`src/rtl/bus_pkg.sv`:
```
// rtl/bus_pkg.sv - shared types and constants for the two-master bus arbiter
//
// Holds the device-ID enum used by the address decoder, the arbiter FSM state
// enum, the bus geometry constants and the default access timeout.
package bus_pkg;

    localparam int AW                     = 16;
    localparam int NUM_DEV                = 7;
    localparam int DEFAULT_TIMEOUT_CYCLES = 16;

    typedef enum logic [2:0] {
        DRAM  = 3'd0,
        DROM  = 3'd1,
        DMAT  = 3'd2,
        DINT  = 3'd3,
        DREG  = 3'd4,
        DEXEC = 3'd5,
        DSPI  = 3'd6,
        NONE  = 3'd7
    } dev_id_e;

    typedef enum logic [1:0] {
        IDLE   = 2'd0,
        ACCESS = 2'd1,
        DONE   = 2'd2
    } state_e;

endpackage

```
`src/rtl/bus_decode.sv`:
```
// rtl/bus_decode.sv - address decoder mapping a bus address to a device ID
//
// Ports:
//   addr  in  AW  latched transaction address
//   wr    in  1   latched direction (1 = write)
//   rd    out 1   read strobe qualifier (~wr)
//   wr_o  out 1   write strobe qualifier (wr)
//   hit   out 1   address maps to a device
//   did   out 3   device ID, NONE on a miss
module bus_decode
    import bus_pkg::*;
(
    input  logic [AW-1:0] addr,
    input  logic          wr,
    output logic          rd,
    output logic          wr_o,
    output logic          hit,
    output dev_id_e       did
);

    always_comb begin
        rd   = ~wr;
        wr_o = wr;
        hit  = 1'b1;
        // Each device owns one 4 KB window selected by the top nibble.
        case (addr[15:12])
            4'h0:    did = DRAM;
            4'h1:    did = DROM;
            4'h2:    did = DMAT;
            4'h3:    did = DINT;
            4'h4:    did = DREG;
            4'h5:    did = DEXEC;
            4'h6:    did = DSPI;
            default: begin
                did = NONE;
                hit = 1'b0;
            end
        endcase
    end

endmodule

```
`src/rtl/bus_arbiter.sv`:
```
// rtl/bus_arbiter.sv - two-master round-robin arbiter driving seven devices
//
// Optional feature macro: BUS_TIMEOUT_EN (abort ACCESS after TIMEOUT_CYCLES).
//
// Ports:
//   clk, rst            clock and synchronous active-high reset
//   m_req/m_wr          per-master request and direction
//   m_addr/m_wdata      per-master address and write data
//   m_gnt               one-hot grant for the whole transaction
//   m_done/m_err        one-cycle completion / error pulses
//   m_rdata             read data, valid with m_done
//   dev_sel             one-hot device select
//   dev_rd/dev_wr       device access strobes
//   dev_addr/dev_wdata  latched address and write data
//   dev_rdata/dev_ready selected device read data, per-device completion
module bus_arbiter
    import bus_pkg::*;
#(
    parameter int TIMEOUT_CYCLES = DEFAULT_TIMEOUT_CYCLES,
    parameter int DW             = 16
) (
    input  logic                 clk,
    input  logic                 rst,
    input  logic [1:0]           m_req,
    input  logic [1:0]           m_wr,
    input  logic [1:0][AW-1:0]   m_addr,
    input  logic [1:0][DW-1:0]   m_wdata,
    output logic [1:0]           m_gnt,
    output logic [1:0]           m_done,
    output logic [1:0]           m_err,
    output logic [DW-1:0]        m_rdata,
    output logic [NUM_DEV-1:0]   dev_sel,
    output logic                 dev_rd,
    output logic                 dev_wr,
    output logic [AW-1:0]        dev_addr,
    output logic [DW-1:0]        dev_wdata,
    input  logic [DW-1:0]        dev_rdata,
    input  logic [NUM_DEV-1:0]   dev_ready
);

    if (TIMEOUT_CYCLES < 1) begin : g_bad_timeout
        $error("TIMEOUT_CYCLES must be at least 1");
    end

    state_e          state_q, state_d;
    logic [1:0]      gnt_q, gnt_d;
    logic            idx_q, idx_d;      // master owning the current transaction
    logic            prio_q, prio_d;    // master favoured on a simultaneous request
    logic            wr_q, wr_d;
    logic [AW-1:0]   addr_q, addr_d;
    logic [DW-1:0]   wdata_q, wdata_d;
    logic [1:0]      done_q, done_d;
    logic [1:0]      err_q, err_d;
    logic [DW-1:0]   rdata_q, rdata_d;

`ifdef BUS_TIMEOUT_EN
    localparam int            TW       = $clog2(TIMEOUT_CYCLES + 1);
    localparam logic [TW-1:0] TMO_LAST = TW'(TIMEOUT_CYCLES - 1);
    logic [TW-1:0] tmo_q, tmo_d;
`endif

    logic               dec_rd, dec_wr, dec_hit;
    dev_id_e            dec_did;
    logic [NUM_DEV-1:0] sel_vec;
    logic               in_access;
    logic               ready_hit;
    logic               pick;

    bus_decode u_decode (
        .addr (addr_q),
        .wr   (wr_q),
        .rd   (dec_rd),
        .wr_o (dec_wr),
        .hit  (dec_hit),
        .did  (dec_did)
    );

    assign sel_vec   = dec_hit ? (NUM_DEV'(1) << dec_did) : '0;
    assign in_access = (state_q == ACCESS);
    // Masking with the select vector ignores ready from unselected devices.
    assign ready_hit = |(dev_ready & sel_vec);

    always_comb begin
        state_d = state_q;
        gnt_d   = gnt_q;
        idx_d   = idx_q;
        prio_d  = prio_q;
        wr_d    = wr_q;
        addr_d  = addr_q;
        wdata_d = wdata_q;
        done_d  = 2'b00;
        err_d   = 2'b00;
        rdata_d = rdata_q;
        pick    = 1'b0;
`ifdef BUS_TIMEOUT_EN
        tmo_d   = tmo_q;
`endif
        case (state_q)
            IDLE: begin
                gnt_d = 2'b00;
                if (|m_req) begin
                    pick    = (&m_req) ? prio_q : m_req[1];
                    idx_d   = pick;
                    gnt_d   = pick ? 2'b10 : 2'b01;
                    wr_d    = m_wr[pick];
                    addr_d  = m_addr[pick];
                    wdata_d = m_wdata[pick];
                    state_d = ACCESS;
`ifdef BUS_TIMEOUT_EN
                    tmo_d   = '0;
`endif
                end
            end
            ACCESS: begin
                if (!dec_hit) begin
                    state_d = DONE;
                    done_d  = gnt_q;
                    err_d   = gnt_q;
                    rdata_d = '0;
                end else if (ready_hit) begin
                    state_d = DONE;
                    done_d  = gnt_q;
                    rdata_d = dec_rd ? dev_rdata : '0;
                end
`ifdef BUS_TIMEOUT_EN
                else if (tmo_q == TMO_LAST) begin
                    state_d = DONE;
                    done_d  = gnt_q;
                    err_d   = gnt_q;
                    rdata_d = '0;
                end else begin
                    tmo_d = tmo_q + 1'b1;
                end
`endif
            end
            DONE: begin
                state_d = IDLE;
                gnt_d   = 2'b00;
                prio_d  = ~idx_q;
            end
            default: state_d = IDLE;
        endcase
    end

    always_ff @(posedge clk) begin
        if (rst) begin
            state_q <= IDLE;
            gnt_q   <= 2'b00;
            idx_q   <= 1'b0;
            prio_q  <= 1'b0;
            wr_q    <= 1'b0;
            addr_q  <= '0;
            wdata_q <= '0;
            done_q  <= 2'b00;
            err_q   <= 2'b00;
            rdata_q <= '0;
`ifdef BUS_TIMEOUT_EN
            tmo_q   <= '0;
`endif
        end else begin
            state_q <= state_d;
            gnt_q   <= gnt_d;
            idx_q   <= idx_d;
            prio_q  <= prio_d;
            wr_q    <= wr_d;
            addr_q  <= addr_d;
            wdata_q <= wdata_d;
            done_q  <= done_d;
            err_q   <= err_d;
            rdata_q <= rdata_d;
`ifdef BUS_TIMEOUT_EN
            tmo_q   <= tmo_d;
`endif
        end
    end

    assign m_gnt     = gnt_q;
    assign m_done    = done_q;
    assign m_err     = err_q;
    assign m_rdata   = rdata_q;
    assign dev_sel   = in_access ? sel_vec : '0;
    assign dev_rd    = in_access & dec_hit & dec_rd;
    assign dev_wr    = in_access & dec_hit & dec_wr;
    assign dev_addr  = addr_q;
    assign dev_wdata = wdata_q;

endmodule
```
`config.mk`:
```
export PLATFORM = asap7
export DESIGN_NAME = bus_arbiter
export DESIGN_NICKNAME = d
export VERILOG_FILES = /design/src/rtl/bus_pkg.sv /design/src/rtl/bus_decode.sv /design/src/rtl/bus_arbiter.sv
export SDC_FILE = /design/constraint.sdc
export NUM_CORES = 1
export LEC_CHECK = 0
export ABC_AREA = 1
export ABC_CLOCK_PERIOD_IN_PS = 405
export BUFFER_PORTS_ARGS = -buffer_cell BUFx4_ASAP7_75t_R
export CORE_ASPECT_RATIO = 0.7
export CORE_MARGIN = 1.5
export CORE_UTILIZATION = 45
export CORNER = WC
export DETAILED_ROUTE_END_ITERATION = 12
export PLACE_DENSITY = 0.78
export SYNTH_ARGS = -nofsm -noshare
export SYNTH_HDL_FRONTEND = slang
export SYNTH_SLANG_ARGS = --single-unit
```
`constraint.sdc`:
```
# times in ps, capacitances in fF
create_clock -name clk -period 405 [get_ports clk]
set_clock_uncertainty 15 [all_clocks]
set_input_delay 60.75 -clock clk [delete_from_list [all_inputs] [get_ports clk]]
set_output_delay 60.75 -clock clk [all_outputs]
set_load 1 [all_outputs]
```
==> flow_summary.toml, run 1 <==
[logic_synthesis]
ys_types = 31
synth-seq-cells = 59
yosysWarnings = 1
yosysMostFrequentCell = "INVx1"
yosysSeqAreaShare_pct = 33.9
syn_area_um2 = 50.8
syn-num-nets = 496
async_reset_ff_share_pct = 0
synth_area_leaders = "DFFHQNx1, AND3x1, NAND3x1"
yosys-top-cells-count = "INVx1, DFFHQNx1, AND3x1"
synth_area_per_cell_um2 = 0.126
yosysTopAreaCell = "DFFHQNx1"
synth-main-ff-cell = "DFFHQNx1"
synth_top_area_share_pct = 33.9
synth_cells = 403

[cells_and_area]
multi_input_area_um2 = 28.0
insertedDiodeCount = 0
area_growth_pct = 46.9
ff_latch_area_um2 = 17.2
design_area_um2 = 74.6
finalNetCount = 696
drive_above_1_share_pct = 52.2
fillCellCount = 550

[routing]
drt_first_pass_iters = 4
avgViaCountPerCell = 6.47
drtIter0Drc = 81
drc = 0
wirelength_um = 1370
vias = 4344
routedWlPerCell_um = 2.04
ant_nets = 0

[pwr]
p_per_area_nw_per_um2 = 6640
peakVddDrop_uv = 1910
p_leak_nw = 1070

[floorplanning]
row_count = 32
core_um2 = 109
start_util_pct = 46.5
dieArea_um2 = 187
die_h_um = 11.9
die_w_um = 15.7
boundaryPins = 156

[global_route]
grt_pass1_vias = 4300
grt_overflow = 0
grt_max_degree = 24
grtUsageTotal_pct = 8.98
grt_pass1_wl_um = 2110

[critical_path]
path_class = "flip-flop to output port"
r2r-start = "dev_addr[13]"
critPathArrivalTime_ps = 382
worstPathRequired_ps = 329
startpoint = "dev_addr[12]"
worst-path-max-fanout = 4
rr_worst_depth = 10
endpoint = "dev_wr"
r2r-end = "m_rdata[0]"
end_kind = "output port"
rrSetupSlack_ps = -41
startpoint_type = "flip-flop"

[clock_network]
clockRootBuffer = "BUFx4"
clk_latency_ps = 89
cts_sinks = 59
clk_pin_slew_ps = 30
cts_hold_buf = 0
ctsLongestPathBuffers = 2
numCtsBuffers = 9
cts_tree = "done"
htree_levels = 3

[place]
place_area_um2 = 69.2
place_hpwl_um = 1060
place_congestion = 0.529
dpl_worst_slack_ps = -17.9
io_buffer_count = 155

[timing]
min_period_ps = 457
hold_viol = 0
final.period_utilization_pct = 113
fmax_mhz = 2190
fin_ws_ps = -52.3
setup_viol_count_final = 30
slew_violations = 0
slew_headroom_pct = 46.5
rsz0062_at_grt = "true"
worst_pin_slew_ps = 171

[status]
violations = "setup timing"
status = "finished, violations left"

[flow_run]
drv_cap = 0

[worst_hold_path]
worstHoldPathCells = 3
hp-start = "m_addr[0]"
hold_class = "input port to flip-flop"
-- report_power, final --
group	switching (W)	leakage [nW]	internal, W
combinational	0.000101	881	0.000117
sequential	0.00000719	161	0.000160
clock	0.0000462	31.4	0.0000625
total	0.000155	1070	0.000340
-- worst min-delay path by stage --
stage	to	slack, ps
after floorplan	m_done[0]	70
after global placement	m_done[0]	73
after detailed placement	m_done[0]	74
after CTS	dev_wdata[7]	22
after global routing	dev_addr[0]	18
final	dev_addr[0]	24
-- sequential cells by signal, summed over array words and instances, names as in the netlist --
name       count
m_done         2
m_rdata       16
idx_q          1
prio_q         1
m_gnt          2
m_err          2
wr_q           1
dev_wdata     16
state_q        2
dev_addr      16
-- critical path, stage by stage, from the launching register on --
cell	delay [ps]
DFFHQNx1	109
NOR2x2	33
INVx2	18
AO21x1	36
BUFx6f	30
AND3x1	38
BUFx4f	27
-- metal layers --
| metal | wire length, um | vias up | GRT usage, % |
|---|---|---|---|
| M1 | - | 1721 | - |
| M2 | 466 | 2223 | 17.5 |
| M3 | 595 | 297 | 16.7 |
| M4 | 192 | 103 | 5.73 |
| M5 | 117 | 0 | 4.38 |
| M6 | 0 | 0 | 0 |
| M7 | 0 | - | 0 |
-- cells in the final DEF (no fill, tap or decap) --
| cell | synthesis | routed |
|---|---|---|
| AND3x1 | 40 | 40 |
| INVx3 | 1 | 1 |
| AND4x1 | 1 | 1 |
| AOI21x1 | 18 | 18 |
| BUFx3 | 3 | 19 |
| AND2x2 | 21 | 20 |
| AND2x4 | 1 | 2 |
| NOR3x2 | 2 | 2 |
| NAND3x2 | 2 | 4 |
| AO21x1 | 27 | 27 |
| BUFx4 | 0 | 153 |
| INVx2 | 2 | 3 |
| BUFx6f | 3 | 23 |
| NOR2x2 | 7 | 8 |
| BUFx4f | 0 | 10 |
| NOR2x1 | 17 | 17 |
| DFFHQNx2 | 0 | 2 |
| OA211x2 | 1 | 1 |
| DFFHQNx1 | 59 | 57 |
| OAI21x1 | 16 | 16 |
| OA21x2 | 30 | 30 |
| INVx1 | 65 | 63 |
| AO221x1 | 8 | 8 |
| BUFx2 | 20 | 24 |
| AO22x1 | 11 | 11 |
| NAND2x2 | 5 | 8 |
| NOR3x1 | 6 | 6 |
| INVx5 | 1 | 1 |
| NAND3x1 | 21 | 19 |
| OR4x1 | 1 | 1 |
| NAND2x1 | 8 | 5 |
| BUFx10 | 0 | 3 |
| INVx4 | 2 | 3 |
| OR3x1 | 1 | 1 |
-- cell families after synthesis --
kind of cell / share of synthesized area, %
AOI/OAI and AO/OA: 23.9
buffers and inverters: 12.3
DFF: 33.9
and+or+nand+nor: 29.9
-- final cells by class --
class                           instances  area share, %
Clock buffer                           15           2.40
Inverter                               71           4.52
Multi-Input combinational cell        245           37.5
Sequential cell                        59           23.1
Tap cell                               64           2.50
Timing Repair Buffer                  217           30.0
-- per-stage QoR --
stage	setup TNS [ps]	instances	util, %	hold slack, ps	total power, W
detailed placement	-190	632	63.4	73.7	0.000370
global placement	-95.7	632	63.4	73.4	0.000368
finish	-1007	671	68.3	24.4	0.000495
floorplan	-185	403	-	70.2	0.000305
CTS	-838	669	67.7	22.2	0.000492
global route	-1443	671	68.3	17.9	0.000512
-- what timing repair did --
| action | in CTS | in global routing |
|---|---|---|
| endpoints found under the setup margin | 28 | 48 |
| gates cloned | 0 | 1 |
| pin swaps | 18 | 9 |
| gates resized for setup | 42 | 14 |
| hold endpoints to repair | 0 | 0 |
| setup buffers | 22 | 1 |
(Power assumes the default switching activity.)
==> run 2: changes to the inputs <==
--- a/config.mk
+++ b/config.mk
@@ -8,12 +8,11 @@
 export ABC_AREA = 1
 export ABC_CLOCK_PERIOD_IN_PS = 405
 export BUFFER_PORTS_ARGS = -buffer_cell BUFx4_ASAP7_75t_R
-export CORE_ASPECT_RATIO = 0.7
 export CORE_MARGIN = 1.5
 export CORE_UTILIZATION = 45
 export CORNER = WC
 export DETAILED_ROUTE_END_ITERATION = 12
-export PLACE_DENSITY = 0.78
+export PLACE_DENSITY_LB_ADDON = 0.15
 export SYNTH_ARGS = -nofsm -noshare
 export SYNTH_HDL_FRONTEND = slang
 export SYNTH_SLANG_ARGS = --single-unit
==> constraint.sdc (replaced) <==
# times in ps, capacitances in fF
create_clock -name clk -period 405 [get_ports clk]
set_clock_uncertainty 15 [all_clocks]
set_input_delay 20.25 -clock clk [delete_from_list [all_inputs] [get_ports clk]]
set_output_delay 20.25 -clock clk [all_outputs]
set_load 1 [all_outputs]
==> run 2 against run 1 <==
  * Via count up 9.0%
  * Largest power group unchanged
  * Clock power shrank 7%
  * Highest routed layer unchanged
  * Count of clock-buffer cells in the layout shrank 1
  * Critical endpoint is now state_q[0]
  * Fmax up 4.1%
  * Global-route usage is 0.75 points higher
  * Die area shrank 0.53%
  * The flow still finishes with violations (setup timing)
  * Wire length is 8.3% higher
  * Utilization up 7.0 points
  * Design area grew 9.6%
  * Setup slack improved by 18 ps
==> flow_summary.toml, run 2 (same netlist as run 1, synthesis figures left out) <==
[global_route]
grt_busiest_layer = "M3"
grtUsagem3_pct = 19.6
grt_overflow = 0
grtUsagem4_pct = 4.35
grtUsageTotal_pct = 9.73
grt_pass1_vias = 4699
use_m2_pct = 18.9
grt_pass1_wl_um = 2290
grt_max_degree = 27

[place]
io_buffer_count = 155
place_congestion = 0.554
place_area_um2 = 69.5
place_hpwl_um = 1050

[routing]
routedWlPerCell_um = 1.88
drc = 0
avgViaCountPerCell = 6.01
wirelength_um = 1490
ant_nets = 0
drt_first_pass_iters = 4
vias = 4733
drtIter0Drc = 65

[pwr]
power_switching_w = 0.000159
p_total_w = 0.000497
p_per_area_nw_per_um2 = 6070
peakVddDrop_uv = 4880
clkPwrFrac_pct = 20.4
p_int_w = 0.000337
p_comb_share_pct = 46.0
p_sw_share_pct = 32.0
p_leak_nw = 1160
power.share.sequential_pct = 33.6

[timing]
rsz0062_at_grt = "true"
final.period_utilization_pct = 108
worst_pin_slew_ps = 185
fin_ws_ps = -34.2
setup_viol_count_final = 25
slew_violations = 0
min_period_ps = 439
hold_viol = 0
slew_headroom_pct = 42.1
fmax_mhz = 2280

[status]
violations = "setup timing"
status = "finished, violations left"

[flow_run]
drv_cap = 0

[floorplanning]
start_util_pct = 46.8
boundaryPins = 156
die_w_um = 13.6
core_um2 = 109
die_h_um = 13.6
dieArea_um2 = 186
row_count = 38

[critical_path]
worstPathRequired_ps = 456
slowest_stage = "DFFHQNx2"
worst-path-max-fanout = 4
critPathTopFamily = "simple AND/OR/NAND/NOR gates"
startpoint_type = "flip-flop"
critPathArrivalTime_ps = 490
r2r-start = "dev_addr[15]"
crit_buf_inv = 3
rr_worst_depth = 9
end_kind = "flip-flop"
path_class = "flip-flop to flip-flop"
rrSetupSlack_ps = -34
path_common_cell = "BUFx3"
cpPeakStageDelay_ps = 119
worstPathCellList = "BUFx6f -> NAND2x2 -> BUFx3 -> NOR3x1 -> NOR2x1 -> NAND2x1 -> BUFx3 -> OR4x1 -> AOI21x1"
r2r-end = "state_q[0]"

[clock_network]
htree_levels = 3
cts_tree = "done"
numCtsBuffers = 9
cts_sinks = 59
clockRootBuffer = "BUFx2"
clk_latency_ps = 92
ctsLongestPathBuffers = 2
clk_pin_slew_ps = 47

[cells_and_area]
final_common_cell = "BUFx4"
insertedDiodeCount = 0
layout_common_cells = "BUFx4, BUFx2, INVx1"
finalNetCount = 802
design_area_um2 = 81.8
drive_above_1_share_pct = 59.0
final_util_pct = 75.3
area_growth_pct = 61.0
fillCellCount = 539

[worst_hold_path]
hold_class = "input port to flip-flop"
worstHoldPathCells = 4
hp-start = "m_addr[19]"
hold_end = "dev_addr[3]"
run 2: power groups by stage:
stage / Combinational, W / Clock (W) / Sequential (W)
after floorplan: 0.000134 / 0 / 0.000171
after global placement: 0.000193 / 0 / 0.000173
after detailed placement: 0.000195 / 0 / 0.000173
after CTS: 0.000222 / 0.000102 / 0.000167
after global routing: 0.000239 / 0.000107 / 0.000168
final: 0.000229 / 0.000101 / 0.000167
run 2: through the flow:
stage / hold slack, ps / setup slack [ps] / cells / setup TNS (ps)
detailed placement: 73.2 / -11.8 / 644 / -168
global placement: 72.8 / -6.03 / 644 / -80.9
CTS: 0.0877 / -31.6 / 775 / -544
finish: 3.73 / -34.2 / 788 / -536
global route: 0.0678 / -45.0 / 788 / -926
floorplan: 41.8 / -18.5 / 403 / -185
run 2: what timing repair did:
action                                  CTS  global route
pin swaps                                22            14
gates resized for setup                  25            15
setup buffers                            12             4
hold buffers                            106             8
endpoints found under the setup margin   40            38
endpoints found under the hold margin    50             8
gates cloned                              0             1
run 2: worst max-delay path by stage:
stage	slack (ps)	cells past startpoint	from	to
6_report	-34	9	dev_addr[15]	state_q[0]
5_1_grt	-45	10	dev_addr[15]	m_rdata[0]
4_1_cts	-32	10	dev_addr[15]	m_rdata[0]
3_5_place_dp	-12	9	dev_addr[12]	m_rdata[14]
3_3_place_gp	-6	9	dev_addr[12]	m_rdata[14]
2_1_floorplan	-19	7	dev_addr[14]	m_rdata[7]
run 2: tightest hold or removal path, delay by kind of cell:
kind | cells | cell delay, ps
buffers and inverters | 1 | 34
AND/OR/NAND/NOR | 1 | 28
AO/OA/AOI/OAI | 2 | 56
run 2: layer usage:
layer	vias up	wire length, um
M4	102	168
M7	-	0
M3	325	716
M6	0	0
M5	0	120
M2	2372	479
M1	1934	-
run 2: area by class of cell:
class,count,area [um^2],area share (%)
Multi-Input combinational cell,245,27.7,33.9
Inverter,71,3.38,4.14
Timing Repair Buffer,323,29.6,36.2
Clock buffer,14,1.60,1.96
Tap cell,76,2.22,2.71
Sequential cell,59,17.2,21.1
==> run 3: changes to the inputs <==
--- a/config.mk
+++ b/config.mk
@@ -9,7 +9,7 @@
 export ABC_CLOCK_PERIOD_IN_PS = 405
 export BUFFER_PORTS_ARGS = -buffer_cell BUFx4_ASAP7_75t_R
 export CORE_MARGIN = 1.5
-export CORE_UTILIZATION = 45
+export CORE_UTILIZATION = 30
 export CORNER = WC
 export DETAILED_ROUTE_END_ITERATION = 12
 export PLACE_DENSITY_LB_ADDON = 0.15
==> run 3 against run 2 <==
  * Register-to-register slack improved by 20 ps
  * Largest power group unchanged
  * Setup slack better by 20 ps
  * The run still ends with setup timing unresolved
  * Global-route usage is 2.8 points lower
  * Critical path depth rose by 1
  * Via count is 5.4% lower
==> flow_summary.toml, run 3 (same netlist as run 1, synthesis figures left out) <==
[timing]
final.period_utilization_pct = 103
setup_viol_count_final = 21
min_period_ps = 419
worst_pin_slew_ps = 190
slew_headroom_pct = 40.6
rsz0062_at_grt = "true"
hold_viol = 0
slew_violations = 0
fin_ws_ps = -13.9
fmax_mhz = 2390

[floorplanning]
core_um2 = 164
dieArea_um2 = 256
die_h_um = 16.0
row_count = 47
start_util_pct = 30.9
die_w_um = 16.0
boundaryPins = 156

[status]
violations = "setup timing"
status = "finished, violations left"

[routing]
drt_first_pass_iters = 4
routedWlPerCell_um = 1.87
vias = 4476
ant_nets = 0
routed-wl-m3_um = 642
wirelength_um = 1440
drt-m2-wl_um = 565
drtIter0Drc = 97
drc = 0
avgViaCountPerCell = 5.81
m4WireLength_um = 131

[cells_and_area]
fillCellCount = 850
design_area_um2 = 79.7
layout_common_cells = "BUFx4, BUFx2, INVx1"
stdcell_count = 770
drive_above_1_share_pct = 56.7
insertedDiodeCount = 0
area_growth_pct = 57.0
finalNetCount = 765
final_common_cell = "BUFx4"

[flow_run]
drv_cap = 0

[clock_network]
cts_sinks = 59
ctsLongestPathBuffers = 2
cts_tree = "done"
clockRootBuffer = "BUFx4"
htree_levels = 3
clk_pin_slew_ps = 31
numCtsBuffers = 9
clk_latency_ps = 90

[pwr]
p_leak_nw = 1120
peakVddDrop_uv = 2120
p_total_w = 0.000490
p_per_area_nw_per_um2 = 6150

[global_route]
grt_overflow = 0
grtUsageTotal_pct = 6.92
grt_pass1_wl_um = 2280
grt_pass1_vias = 4548
grt_max_degree = 22

[place]
place_area_um2 = 70.0
io_buffer_count = 155
place_congestion = 0.543
placed_cells = 659
place_hpwl_um = 1090

[critical_path]
worst-path-max-fanout = 7
startpoint_type = "flip-flop"
end_kind = "flip-flop"
rr_worst_depth = 10
critPathArrivalTime_ps = 469
r2r-end = "m_rdata[10]"
startpoint = "dev_addr[12]"
path_class = "flip-flop to flip-flop"
worstPathRequired_ps = 455
endpoint = "m_rdata[10]"
r2r-start = "dev_addr[12]"
rrSetupSlack_ps = -14

[worst_hold_path]
hold_class = "input port to flip-flop"
hp-start = "m_wdata[29]"
[run 3: critical path: stages, from the launching register on]
cell      delay [ps]
DFFHQNx1         106
BUFx3             48
NAND2x2           21
BUFx6f            29
NOR3x2            22
NOR2x1            20
NAND2x1           27
NOR3x2            31
BUFx6f            39
OAI21x1           18
AOI21x1           19
[run 3: final cells by class]
cell class,count,area (um^2),share of cell area [%]
Clock buffer,14,1.46,1.83
Timing Repair Buffer,287,27.4,34.4
Sequential cell,59,17.2,21.6
Tap cell,94,2.74,3.44
Inverter,71,3.37,4.23
Multi-Input combinational cell,244,27.4,34.4
Clock inverter,1,0.0729,0.0915
[run 3: how the worst min path moves through the flow]
stage,endpoint,slack (ps),cells past startpoint
6_report,dev_wdata[13],7,4
5_1_grt,dev_wdata[13],1,4
4_1_cts,dev_wdata[13],4,4
3_5_place_dp,m_done[1],75,1
3_3_place_gp,m_done[1],74,1
2_1_floorplan,dev_wdata[0],42,2
[run 3: what timing repair did]
action                                 4_1_cts  5_1_grt
hold buffers                                72        0
setup endpoints to repair                   28       49
pin swaps                                   22       10
cloned                                       3        1
endpoints found under the hold margin       51        0
setup buffers                               16        5
resized for setup                           27        7
[run 3: routing by layer]
layer / part of all wire (%) / vias up / GRT usage [%]
M3: 44 / 234 / 12.8
M1: - / 1860 / -
M6: 0 / 0 / 0
M4: 9.1 / 100 / 3.16
M5: 7.1 / 4 / 3.63
M7: 0 / - / 0
M2: 39 / 2278 / 14.4
[run 3: where the power goes]
part	leakage (nW)	switching [W]	internal, W
Combinational	937	0.000102	0.000123
Sequential	161	0.00000761	0.000160
Clock	24.4	0.0000484	0.0000478
[run 3: metrics by stage]
stage | setup slack, ps | util [%] | hold slack, ps | setup TNS (ps)
floorplan | -18.5 | - | 41.8 | -185
global placement | -12.2 | 42.6 | 74.2 | -165
detailed placement | -18.7 | 42.6 | 74.7 | -263
CTS | -12.6 | 48.1 | 3.69 | -211
global route | -29.4 | 48.5 | 1.32 | -582
finish | -13.9 | 48.5 | 7.20 | -185
